==> config.mk <==
export PLATFORM = ihp-sg13g2
export DESIGN_NAME = grayscale_stream_engine
export DESIGN_NICKNAME = d
export VERILOG_FILES = /design/src/rtl/core_design_pkg.sv /design/src/rtl/grayscale_pixel_calc.sv /design/src/rtl/grayscale_stream_engine.sv
export SDC_FILE = /design/constraint.sdc
export NUM_CORES = 1
export LEC_CHECK = 0
export BUFFER_PORTS_ARGS = -buffer_cell sg13g2_buf_2
export CELL_PAD_IN_SITES_DETAIL_PLACEMENT = 0
export CELL_PAD_IN_SITES_GLOBAL_PLACEMENT = 1
export CORE_MARGIN = 24
export CORE_UTILIZATION = 52
export DETAILED_ROUTE_END_ITERATION = 16
export GPL_ROUTABILITY_DRIVEN = 0
export PLACE_DENSITY_LB_ADDON = 0.3
export RECOVER_POWER = 25
export REMOVE_ABC_BUFFERS = 1
export SLEW_MARGIN = 20
export SYNTH_ARGS = -nofsm -noshare
export SYNTH_HDL_FRONTEND = slang
export SYNTH_SLANG_ARGS = --single-unit
export TNS_END_PERCENT = 100
==> constraint.sdc <==
create_clock -name clk -period 10.21 [get_ports clk]
set_input_delay 1.021 -clock clk [delete_from_list [all_inputs] [get_ports clk]]
set_output_delay 1.021 -clock clk [all_outputs]
set_load 0.005 [all_outputs]
==> src/rtl/core_design_pkg.sv <==
// core_design_pkg: shared state/mode types and luminosity weights for the grayscale engine
package core_design_pkg;
  typedef enum logic [2:0] {gs_idle, gs_run, gs_pause, gs_drain, gs_done, gs_abort} gs_states;
  typedef enum logic [1:0] {gs_avg = 2'd0, gs_lum = 2'd1, gs_light = 2'd2, gs_rsvd = 2'd3} gs_mode;
  localparam int gs_lum_r = 299;
  localparam int gs_lum_g = 587;
  localparam int gs_lum_b = 114;
  localparam int gs_lum_div = 1000;
endpackage

==> src/rtl/grayscale_pixel_calc.sv <==
// grayscale_pixel_calc: one registered stage turning a packed {R,G,B} pixel into a gray value
module grayscale_pixel_calc
  import core_design_pkg::*;
#(
  parameter int CH_W = 8
) (
  input  logic              clk,
  input  logic              rst,
  input  logic [3*CH_W-1:0] pix,
  input  gs_mode            mode,
  output logic [CH_W-1:0]   gray
);
  localparam int AW = CH_W + 2;
  localparam int LW = CH_W + 10;
  localparam int HW = CH_W + 1;
  logic [CH_W-1:0] r, g, b, mx, mn;
  logic [AW-1:0] avg;
  logic [LW-1:0] lum;
  logic [HW-1:0] lit;
  always_comb begin
    {r, g, b} = pix;
    mx = r > g ? (r > b ? r : b) : (g > b ? g : b);
    mn = r < g ? (r < b ? r : b) : (g < b ? g : b);
    avg = (AW'(r) + AW'(g) + AW'(b)) / AW'(3);
    lum = (LW'(gs_lum_r) * LW'(r) + LW'(gs_lum_g) * LW'(g) + LW'(gs_lum_b) * LW'(b)) / LW'(gs_lum_div);
    lit = (HW'(mx) + HW'(mn)) >> 1;
  end
  always_ff @(posedge clk) begin
    if (rst) gray <= '0;
    else gray <= mode == gs_avg ? CH_W'(avg) : mode == gs_lum ? CH_W'(lum) : mode == gs_light ? CH_W'(lit) : '0;
  end
endmodule

==> src/rtl/grayscale_stream_engine.sv <==
// grayscale_stream_engine: streams a pixel block through the gray calculator into destination memory
module grayscale_stream_engine
  import core_design_pkg::*;
#(
  parameter int CH_W       = 8,
  parameter int ADDR_W     = 16,
  parameter int CNT_W      = 16,
  parameter int FIFO_DEPTH = 4
) (
  input  logic              clk,
  input  logic              rst,
  input  logic              start,
  input  logic              pause,
  input  logic              abort,
  input  logic [1:0]        cfg_mode,
  input  logic [ADDR_W-1:0] cfg_src_base,
  input  logic [ADDR_W-1:0] cfg_dst_base,
  input  logic [CNT_W-1:0]  cfg_num_pix,
  output logic              rd_req,
  output logic [ADDR_W-1:0] rd_addr,
  input  logic [3*CH_W-1:0] rd_data,
  output logic              wr_en,
  output logic [ADDR_W-1:0] wr_addr,
  output logic [CH_W-1:0]   wr_data,
  input  logic              wr_ready,
  output logic              busy,
  output logic              done,
  output logic              aborted,
  output logic              cfg_err,
  output logic [CNT_W-1:0]  pix_count
);
  localparam int PW = $clog2(FIFO_DEPTH);
  gs_states state;
  gs_mode mode;
  logic [ADDR_W-1:0] src_base, dst_base;
  logic [CNT_W-1:0] num_pix, issued, written, inflight;
  logic v1, v2, pop, last;
  logic [CH_W-1:0] gray;
  logic [CH_W-1:0] mem [FIFO_DEPTH];
  logic [PW:0] wp, rp;
  grayscale_pixel_calc #(.CH_W(CH_W)) u_calc (
    .clk (clk),
    .rst (rst),
    .pix (rd_data),
    .mode(mode),
    .gray(gray)
  );
  always_comb begin
    busy = state == gs_run || state == gs_pause || state == gs_drain;
    done = state == gs_done;
    aborted = state == gs_abort;
    wr_en = busy && wp != rp;
    pop = wr_en && wr_ready;
    last = pop && written == num_pix - 1'b1;
    inflight = issued - written - CNT_W'(pop);
    rd_req = state == gs_run && !pause && issued < num_pix && inflight < CNT_W'(FIFO_DEPTH);
    rd_addr = src_base + ADDR_W'(issued);
    wr_addr = dst_base + ADDR_W'(written);
    wr_data = wr_en ? mem[rp[PW-1:0]] : '0;
    pix_count = written;
  end
  always_ff @(posedge clk) begin
    if (v2) mem[wp[PW-1:0]] <= gray;
  end
  always_ff @(posedge clk) begin
    if (rst) begin
      state <= gs_idle;
      mode <= gs_avg;
      src_base <= '0;
      dst_base <= '0;
      num_pix <= '0;
      issued <= '0;
      written <= '0;
      v1 <= 1'b0;
      v2 <= 1'b0;
      wp <= '0;
      rp <= '0;
      cfg_err <= 1'b0;
    end else begin
      cfg_err <= 1'b0;
      v1 <= rd_req;
      v2 <= v1;
      if (rd_req) issued <= issued + 1'b1;
      if (v2) wp <= wp + 1'b1;
      if (pop) begin
        rp <= rp + 1'b1;
        written <= written + 1'b1;
      end
      case (state)
        gs_idle: if (start) begin
          if (cfg_mode == 2'd3) cfg_err <= 1'b1;
          else if (cfg_num_pix == '0) state <= gs_done;
          else begin
            mode <= gs_mode'(cfg_mode);
            src_base <= cfg_src_base;
            dst_base <= cfg_dst_base;
            num_pix <= cfg_num_pix;
            issued <= '0;
            written <= '0;
            state <= gs_run;
          end
        end
        gs_run, gs_pause, gs_drain: begin
          // completion outranks abort; abort flushes the pipeline and FIFO
          if (last) state <= gs_done;
          else if (abort) begin
            state <= gs_abort;
            v1 <= 1'b0;
            v2 <= 1'b0;
            wp <= '0;
            rp <= '0;
          end else if (state == gs_run) state <= issued == num_pix ? gs_drain : pause ? gs_pause : gs_run;
          else if (state == gs_pause && !pause) state <= gs_run;
        end
        default: state <= gs_idle;
      endcase
    end
  end
endmodule

After elaboration in Yosys (flattened, before gate mapping):

Memories as Yosys holds them, arrays and structs flattened. A register that Yosys moved wholly into a read port is not among the register bits.
Index checks and enable logic that the tools add are counted.

* register bits: 102
* bits in writable memories: 32
* input bits: 80
* output and inout bits: 62
* memories kept: 1

* add/sub/neg operators: 14
* multiply operators: 3
* div/mod/pow operators: 2
* magnitude comparators: 8
* equality and inequality tests: 14
* multiplexer cells: 48
* bitwise operators: 4
* reductions and logical operators: 17

Memories
* mem: depth 4, bits a word 8, read ports 1, clocked after memory_dff 1, write ports 1, RTL line grayscale_stream_engine.sv:39 `logic [CH_W-1:0] mem [FIFO_DEPTH];`

Operators by type and width (number)
* 16-bit two-way mux: 10
* 8-bit two-way mux: 10
* 3-bit two-way mux: 15
* 16-bit by 1-bit adder with 16-bit output, second input constant: 2
* 16-bit adder: 2
* 16-bit == test: 2
* 8-bit > comparator: 3
* 8-bit less-than comparator: 3
* 17-bit by 18-bit adder with 18-bit output: 1
* 18-bit by 15-bit adder with 18-bit output: 1
* 8-bit by 8-bit adder with 9-bit output: 2
* 18-bit by 10-bit divider with 18-bit output, second input constant: 1
* 10-bit by 8-bit multiplier with 18-bit output, first input constant: 1
* 9-bit by 8-bit multiplier with 17-bit output, first input constant: 1
* 16-bit logical NOT: 1
* 16-bit less-than comparator: 1
* 16-bit by 3-bit less-than comparator with 1-bit output, second input constant: 1
* 16-bit by 1-bit subtractor with 16-bit output: 1
* 16-bit by 1-bit subtractor with 16-bit output, second input constant: 1
* 16-bit subtractor: 1
* 6-bit by 8-bit multiplier with 14-bit output, first input constant: 1
* 10-bit by 8-bit adder with 10-bit output: 1
* 10-bit by 2-bit divider with 10-bit output, second input constant: 1
* 1-bit two-way mux: 9
* other kinds (20): 38

Longest topological paths before layout:

Gate-level depths: netlist of the first run.

* word-level depth: 13
* gate-level depth with buffers: 53
* gate-level depth less buffers: 34

Modules after synthesis:

Synthesis of the first run repeated with hierarchy kept, for this count alone.

* cell total of the unflattened synthesis: 3167
* area, all modules: 37506.7 um^2

By module, submodules not included
* grayscale_pixel_calc: times used 1, cells each 1903, area each 19671.6 um^2, sequential area each 391.9 um^2
* grayscale_stream_engine: times used 1, cells each 1264, area each 17835.1 um^2, sequential area each 6172.6 um^2

Worst setup path after synthesis of the first run:

OpenSTA, ideal clock, no wires.

* kind: input -> register
* start point: input rd_data[13]
* end point: register u_calc.gray[0]
* library setup time: 138 ps
* arrival: 6644 ps
* required time: 10072 ps
* path slack: 3428 ps
* stages: 47
* path buffers: 13
* path through: buf_4 -> buf_4 -> nor2b_1 -> nor2_1 -> a221oi_1 -> xnor2_1 -> mux2_1 -> a221oi_1 -> xor2_1 -> a21o_1 -> nand3_1 -> a221oi_1 -> buf_4 -> xnor2_1 -> or4_1 -> buf_8 -> a21o_2 -> xnor2_1 -> (+11 left out) -> nor4_2 -> o21ai_1 -> and3_1 -> buf_8 -> o21ai_1 -> xor2_1 -> and4_1 -> buf_8 -> nor3_2 -> or3_1 -> buf_4 -> o21ai_1 -> buf_4 -> nor2_1 -> a21o_2 -> and4_1 -> or4_1 -> a221oi_1

* word-level cells in the longest chain between the ends: 7
* elaborated cells between the ends (all ways): 19
* those cells by class: 5 x add/sub; 1 x mul; 2 x div; 4 x order compare; 7 x mux

Ends and longest elaborated chain
* from (decl): RTL line grayscale_stream_engine.sv:21 `input logic [3*CH_W-1:0] rd_data,`
* branches (longest 6 deep; another with 10-bit by 8-bit multiplier with 18-bit output)
* 8-bit two-way mux *: RTL line grayscale_pixel_calc.sv:30 `else gray <= mode == gs_avg ? CH_W'(avg) : mode == gs_lum ? CH_W'(lum) : mode == gs_light ? CH_W'(lit) : '0;`
* to (signal assigned): RTL line grayscale_pixel_calc.sv:30
* to (decl): RTL line grayscale_pixel_calc.sv:11 `output logic [CH_W-1:0] gray`

Every way passes the cells marked *.
A chain may end at the register's enable or synchronous reset.

Worst setup path in the final report of the first run:

* start point: input rd_data[12]
* end point: register u_calc.gray[0]

Same word-level chain as after synthesis.

==> results.json, run 1 <==
{
  "synth_xor_area_share_pct": 15.5,
  "drv_slew": 0,
  "clkTransAtPathRegs_ps": 30,
  "clockBufferDepth": 3,
  "grtUsageTotal_pct": 10.7,
  "path_common_cell": "a221oi_1",
  "clockRootBuffer": "buf_8",
  "ys_ff_latch": 134,
  "drt_pre_antenna_iters": 5,
  "setup_tns_ps": 0,
  "clock_sinks": 134,
  "synth_comb_area_leader": "simple AND/OR/NAND/NOR gates",
  "synth_cell_type_count": 43,
  "slowest_stage": "a221oi_1",
  "overflow": 0,
  "tap_cells": 0,
  "vias": 19540,
  "fmax_mhz": 122,
  "dieArea_sq_um": 92200,
  "fp.dieH_um": 304,
  "setup_violations": 0,
  "finalNetCount": 3086,
  "fp.dieW_um": 304,
  "grt_pass1_wl_um": 121000,
  "start_util_pct": 53.4,
  "cts_tree": "built",
  "dr_wl_metal4_um": 4850,
  "yosys.area_share.simple_pct": 28.5,
  "seq_area_frac_synth_pct": 19.3,
  "path_class": "primary input to flop",
  "htree_num_levels": 5,
  "grt_pass1_vias": 18546,
  "cts_hold_buf": 0,
  "drc": 0,
  "violations": "fanout limit",
  "max_stage_delay_ps": 440,
  "cp.arrival_ps": 8480,
  "antenna_found_initial": 0,
  "synth_cells": 2845,
  "top_layer": "Metal5",
  "postCtsSetupBuffers": 0,
  "synthToLayoutAreaGrowth_pct": 5.77,
  "netlist_area_sq_um": 34000,
  "status": "complete, but fails checks",
  "yosysWarnings": 1,
  "worst_pin_slew_ps": 799,
  "cts_resized": 0,
  "wire_per_inst_um": 25.8,
  "synth_compound_area_share_pct": 20.7,
  "drive_above_1_share_pct": 6.71,
  "fin_skew_ps": 30.9,
  "critical_path_peak_fanout": 8,
  "final_common_cell": "nand2_1",
  "worstSetupEndpointType": "flop",
  "mostFrequentLayoutCells": "nand2_1, nor2_1, xnor2_1",
  "cts_made_buffers": 49,
  "crit_path_start_kind": "primary input",
  "rows": 66,
  "port_buffers": 141,
  "core_area_sq_um": 63700,
  "drv_cap": 0,
  "dpl.hpwl_um": 64200,
  "hp-class": "flop to flop",
  "path_buf_inv": 4,
  "drv_fanout": 1,
  "worst_slew_margin_rel_pct": 68.1,
  "grt_max_degree": 17,
  "wl_metal2_um": 40000,
  "clock_latency_ps": 390,
  "rsz0062_at_grt": "no",
  "wl_um": 77600,
  "vias_per_cell": 6.49,
  "cp.required_ps": 10460,
  "hold_viol": 0,
  "fin_crit_sh_pct": 80.6,
  "avgSynthCellArea_sq_um": 11.9,
  "ys.flop_type": "dfrbpq_1",
  "synthMuxAreaShare_pct": 5.25,
  "antenna_cells": 0,
  "crit_family": "compound AO/OA/AOI/OAI gates",
  "metal3_length_um": 32700,
  "drt_iter0_drc": 1210,
  "min_period_ps": 8230,
  "ios": 142,
  "ant_nets": 0
}
## area by class of cell
| type | count | area (sq um) |
|---|---|---|
| fill | 3699 | 27700 |
| inverter | 116 | 637 |
| multi-input combinational | 2260 | 23800 |
| clock inverter | 6 | 32.7 |
| tie | 134 | 973 |
| timing repair buffer | 311 | 2480 |
| clock buffer | 49 | 1500 |
| sequential | 134 | 6560 |
## flip-flops by register name, indices dropped and copies added, names as in the netlist, 8 cells and up
| register | cells |
|---|---|
| mem | 32 |
| dst_base | 16 |
| issued | 16 |
| num_pix | 16 |
| pix_count | 16 |
| src_base | 16 |
| u_calc.gray | 8 |
## stage by stage
stage / worst slack, ps / instance area (sq um) / instances / hold slack, ps / util [%]
after floorplan: 3090 / 31900 / 2644 / 241 / -
after global placement: 2030 / 34500 / 2955 / 243 / 54.1
after detailed placement: 1690 / 34500 / 2955 / 255 / 54.1
after CTS: 2090 / 36000 / 3010 / 266 / 56.5
after global routing: 1350 / 36000 / 3010 / 277 / 56.4
final: 1980 / 36000 / 3010 / 264 / 56.4
## logic make-up after synthesis
| family | after synthesis |
|---|---|
| and+or+nand+nor | 1123 |
| AOI/OAI and AO/OA | 688 |
| buffers and inverters | 450 |
| xor gates and xnor gates | 362 |
| DFF | 134 |
| muxes | 87 |
| other | 1 |
## cell usage after synthesis, types with 20 or more instances
cell type / count / share of area [%]
xnor2_1: 261 / 11
buf_2: 58 / 1.5
nor2b_1: 77 / 2.1
nand2b_1: 62 / 1.7
xor2_1: 101 / 4.3
nor2_1: 270 / 5.8
and2_1: 65 / 1.7
inv_1: 113 / 1.8
dfrbpq_1: 134 / 19
nand4_1: 37 / 1.2
nand3_1: 99 / 2.6
nand2_1: 287 / 6.1
o21ai_1: 229 / 6.1
a221oi_1: 63 / 2.7
a21o_1: 87 / 3.3
or2_1: 34 / 0.91
and3_1: 25 / 0.93
nor4_1: 31 / 0.99
mux2_1: 74 / 3.9
buf_1: 233 / 5.0
nor3_1: 72 / 1.9
or3_1: 20 / 0.75
a22oi_1: 59 / 1.9
a21oi_1: 243 / 6.5
buf_4: 28 / 1.2
## worst paths after layout
path	start	endpoint	slack (ps)	depth (start not counted)
setup / recovery	rd_data[12]	u_calc.gray[0]	1980	37
hold reg to reg	v1	v2	260	2
hold / removal	v1	v2	260	2
setup reg to reg	rp[0]	issued[15]	4810	34
## routing by layer
layer / vias to the layer above / global-route usage (%)
Metal4: 13 / 0.431
Metal2: 8902 / 27.6
Metal3: 744 / 16.1
Metal5: - / 0
Metal1: 9881 / -
## tightest hold or removal path, delay by kind of cell, from the launching register on
family | cells | cell delay, ps
flops | 1 | 170
buf+inv | 1 | 30
simple gates | 1 | 30
Power of run 1 is left out: the tool's default activity adds up to more than one toggle a clock period on the data nets, which glitch-free logic cannot reach.
==> run 2: changes to the inputs <==
- CORE_UTILIZATION: 52 -> 49
- clock period: 10.21 -> 7.97 ns (I/O delays scaled with it)
==> run 2 against run 1 <==
The flow still finishes with violations (fanout limit). Flip-flop and latch count is the same. Register-to-register slack lost 2200 ps. Global-route usage decreased by 0.56 points. Critical path type unchanged. Highest routed layer unchanged. Via count fell by 0.74%.
==> results.json, run 2 (synthesis results as in run 1) <==
{
  "drv_fanout": 1,
  "antenna_found_initial": 0,
  "drv_cap": 0,
  "dp_slack_ps": 259,
  "drt_pre_antenna_iters": 7,
  "cts_tree": "built",
  "r2r-end": "issued[15]",
  "fmax_mhz": 136,
  "hold_depth": 2,
  "metal3_length_um": 32200,
  "setup_violations": 0,
  "cp.arrival_ps": 7570,
  "setup_tns_ps": 0,
  "ios": 142,
  "cts_made_buffers": 49,
  "core_area_sq_um": 68600,
  "mostFrequentLayoutCells": "nand2_1, nor2_1, xnor2_1",
  "ant_nets": 0,
  "worstSetupEndpointType": "flop",
  "clock_latency_ps": 380,
  "rows": 69,
  "clkTransAtPathRegs_ps": 30,
  "overflow": 0,
  "clock_sinks": 134,
  "cp-startpoint": "rd_data[12]",
  "clockBufferDepth": 3,
  "min_period_ps": 7330,
  "hold_viol": 0,
  "worst_pin_slew_ps": 821,
  "r2r_cells": 33,
  "max_stage_delay_ps": 420,
  "n_fill_cell": 4180,
  "cts_resized": 0,
  "ff2ff_setup_slack_ps": 2640,
  "path_class": "primary input to flop",
  "antenna_cells": 0,
  "grt_max_degree": 17,
  "wl_metal2_um": 41000,
  "regArea_sq_um": 6560,
  "fp.dieW_um": 311,
  "finalNetCount": 3097,
  "status": "complete, but fails checks",
  "slowest_stage": "nand4_1",
  "port_buffers": 141,
  "rr_startpoint": "rp[0]",
  "multiInputGateArea_sq_um": 23800,
  "fp.dieH_um": 311,
  "vias_per_cell": 6.42,
  "drv_slew": 0,
  "drt_iter0_drc": 1048,
  "crit_path_start_kind": "primary input",
  "fin_skew_ps": 10.8,
  "hp-class": "flop to flop",
  "wl_um": 77600,
  "grtUsageTotal_pct": 10.2,
  "clockRootBuffer": "buf_8",
  "synthToLayoutAreaGrowth_pct": 6.02,
  "worst_slew_margin_rel_pct": 67.3,
  "grt_pass1_wl_um": 121000,
  "dieArea_sq_um": 97000,
  "critical_path_peak_fanout": 8,
  "drive_above_1_share_pct": 6.75,
  "cp.required_ps": 8200,
  "wire_per_inst_um": 25.7,
  "start_util_pct": 49.6,
  "cts_hold_buf": 0,
  "dr_wl_metal4_um": 4310,
  "final_cell_count_no_fill": 3021,
  "dpl.hpwl_um": 64700,
  "grt_pass1_vias": 18579,
  "dp.cells": 2965,
  "rsz0062_at_grt": "no",
  "vias": 19395,
  "violations": "fanout limit",
  "setup_slack_ps": 636,
  "drc": 0,
  "tap_cells": 0,
  "htree_num_levels": 5,
  "holdPathEnd": "v2",
  "fin_crit_sh_pct": 92.0,
  "final_common_cell": "nand2_1",
  "min_from": "v1",
  "largest_reg_flops": 32
}
==> run 2: cell count changes in the layout (fill, tap and decap cells not counted) <==
cell,change
buf_2,+2
buf_1,+9
==> run 2: timing repair <==
action	in CTS	in global routing
setup buffers	0	1
setup endpoints to repair	0	2
hold endpoints to repair	0	0
==> run 2: stage by stage <==
stage / instance area (sq um) / hold slack [ps] / util (%)
6_report: 36000 / 255 / 52.5
5_1_grt: 36000 / 268 / 52.5
4_1_cts: 36100 / 257 / 52.6
3_5_place_dp: 34500 / 251 / 50.3
3_3_place_gp: 34500 / 246 / 50.3
2_1_floorplan: 31900 / 241 / -
==> run 2: final cells by class <==
class	count	share of cell area [%]
multi-input cells	2260	65.9
flip-flops and latches	134	18.2
repair buffers	322	7.12
clock buffers	49	4.17
tie cells	134	2.70
inverters	116	1.77
clock inverters	6	0.0906
==> run 2: critical path, delay by kind of cell <==
kind | cells | cell delay (ps)
buf+inv | 2 | 260
compound gates | 9 | 1350
xor+xnor | 7 | 1650
simple gates | 16 | 3110
mux | 2 | 400
==> run 2: how the worst max path moves through the flow <==
stage,cells past startpoint,to,slack (ps)
final,36,u_calc.gray[0],640
after global routing,39,u_calc.gray[0],40
after CTS,37,u_calc.gray[0],650
after detailed placement,37,u_calc.gray[0],260
after global placement,37,u_calc.gray[0],490
after floorplan,34,u_calc.gray[0],1080
==> run 2: layer usage <==
layer / up-vias / global-route usage (%) / share of wire (%)
Metal1: 9915 / - / -
Metal2: 8857 / 25.9 / 53
Metal3: 610 / 15.2 / 41
Metal4: 13 / 0.811 / 5.6
Metal5: - / 0 / 0.14
Power of run 2 is left out for the same reason.
==> run 3: changes to the inputs <==
- CORE_UTILIZATION: 49 -> 52
- GPL_TIMING_DRIVEN: default -> 0
- clock period: 7.97 -> 8.7 ns (I/O delays scaled with it)
==> run 3 against run 2 <==
The flow still finishes with violations (fanout limit). Cell area up 1.3%. First-iteration DRC count is 46% higher. Die area down 4.9%. Critical path depth increased by 7. Global-route usage rose by 1.2 points. Hold slack gained 2.3 ps. Cell count rose by 2.0%. Routed wire length increased by 6.2%. Via count up 3.2%.
==> results.json, run 3 (synthesis results as in run 1) <==
{
  "dieArea_sq_um": 92200,
  "finalNetCount": 3157,
  "htree_num_levels": 5,
  "clock_sinks": 134,
  "core_area_sq_um": 63700,
  "drc": 0,
  "grt_pass1_wl_um": 127000,
  "wire_per_inst_um": 26.7,
  "path_buf_inv": 10,
  "drt_iter0_drc": 1535,
  "clockRootBuffer": "buf_8",
  "ant_nets": 0,
  "min_period_ps": 8150,
  "path_class": "primary input to flop",
  "clockBufferDepth": 3,
  "fmax_mhz": 123,
  "critical_path_peak_fanout": 8,
  "setup_violations": 0,
  "antenna_cells": 0,
  "fp.dieH_um": 304,
  "ios": 142,
  "path_common_cell": "buf_1",
  "drv_slew": 0,
  "fin_util_pct": 57.3,
  "hold_ws_ps": 258,
  "vias_per_cell": 6.50,
  "fin_crit_sh_pct": 93.6,
  "fp.dieW_um": 304,
  "worst_pin_slew_ps": 829,
  "cts_hold_buf": 0,
  "synthToLayoutAreaGrowth_pct": 7.35,
  "drt_pre_antenna_iters": 5,
  "grt_pass1_vias": 19026,
  "drv_fanout": 1,
  "wl_um": 82400,
  "violations": "fanout limit",
  "worstSetupEndpointType": "flop",
  "mostFrequentLayoutCells": "nand2_1, nor2_1, xnor2_1",
  "start_util_pct": 53.4,
  "crit_path_start_kind": "primary input",
  "slowest_stage": "a221oi_1",
  "max_stage_delay_ps": 330,
  "drv_cap": 0,
  "clock_latency_ps": 370,
  "worst_slew_margin_rel_pct": 67.0,
  "antenna_found_initial": 0,
  "largest_reg_flops": 32,
  "hp-class": "flop to flop",
  "cp.required_ps": 8920,
  "overflow": 0,
  "n_fill_cell": 3725,
  "vias": 20021,
  "final_common_cell": "nand2_1",
  "rsz0062_at_grt": "no",
  "cp.arrival_ps": 8360,
  "tap_cells": 0,
  "grtUsageTotal_pct": 11.3,
  "clkTransAtPathRegs_ps": 30,
  "drive_above_1_share_pct": 6.69,
  "hold_viol": 0,
  "grt_max_degree": 17,
  "rows": 66,
  "port_buffers": 141,
  "crit_family": "simple AND/OR/NAND/NOR gates",
  "cts_made_buffers": 49,
  "cts_resized": 0,
  "cts_tree": "built",
  "setup_tns_ps": 0,
  "fin_skew_ps": 6.13,
  "status": "complete, but fails checks",
  "dpl.hpwl_um": 67800
}
-- run 3: final cells by class --
class                           count  area (sq um)  area share [%]
Multi-Input combinational cell   2260         23800            65.1
Sequential cell                   134          6560            18.0
Timing Repair Buffer              382          3020            8.27
Clock buffer                       49          1500            4.12
Tie cell                          134           973            2.66
Inverter                          116           637            1.74
Clock inverter                      6          32.7          0.0895
-- run 3: per-layer routing --
metal | GRT usage, % | routed length, um | part of all wire (%) | vias to the layer above
Metal1 | - | - | - | 10042
Metal4 | 0.899 | 6000 | 7.3 | 29
Metal5 | 0.0553 | 303 | 0.37 | -
Metal3 | 17.0 | 34300 | 42 | 846
Metal2 | 28.8 | 41900 | 51 | 9104
-- run 3: metrics by stage --
| step | setup WS (ps) | cell area [sq um] | std cells |
|---|---|---|---|
| finish | 554 | 36500 | 3081 |
| global route | 16.4 | 36500 | 3081 |
| CTS | 119 | 36300 | 3059 |
| detailed placement | -553 | 34800 | 3003 |
| global placement | -406 | 33200 | 2785 |
| floorplan | 1730 | 31900 | 2644 |
-- run 3: worst min-delay path, cell delays in order, from the launching register on --
cell and delay [ps]:
dfrbpq_1 170, inv_1 30, nor2_1 30
-- run 3: final timing paths --
kind               from              to  slack, ps  cells past startpoint
max          rd_data[3]  u_calc.gray[0]        550                     43
max reg2reg       rp[1]      issued[14]       2980                     35
min reg2reg          v1              v2        260                      2
min                  v1              v2        260                      2
-- run 3: timing repair --
action / 4_1_cts / 5_1_grt
pin swaps: 1 / 7
setup endpoints to repair: 2 / 3
setup buffers: 1 / 22
Power of run 3 is left out for the same reason.
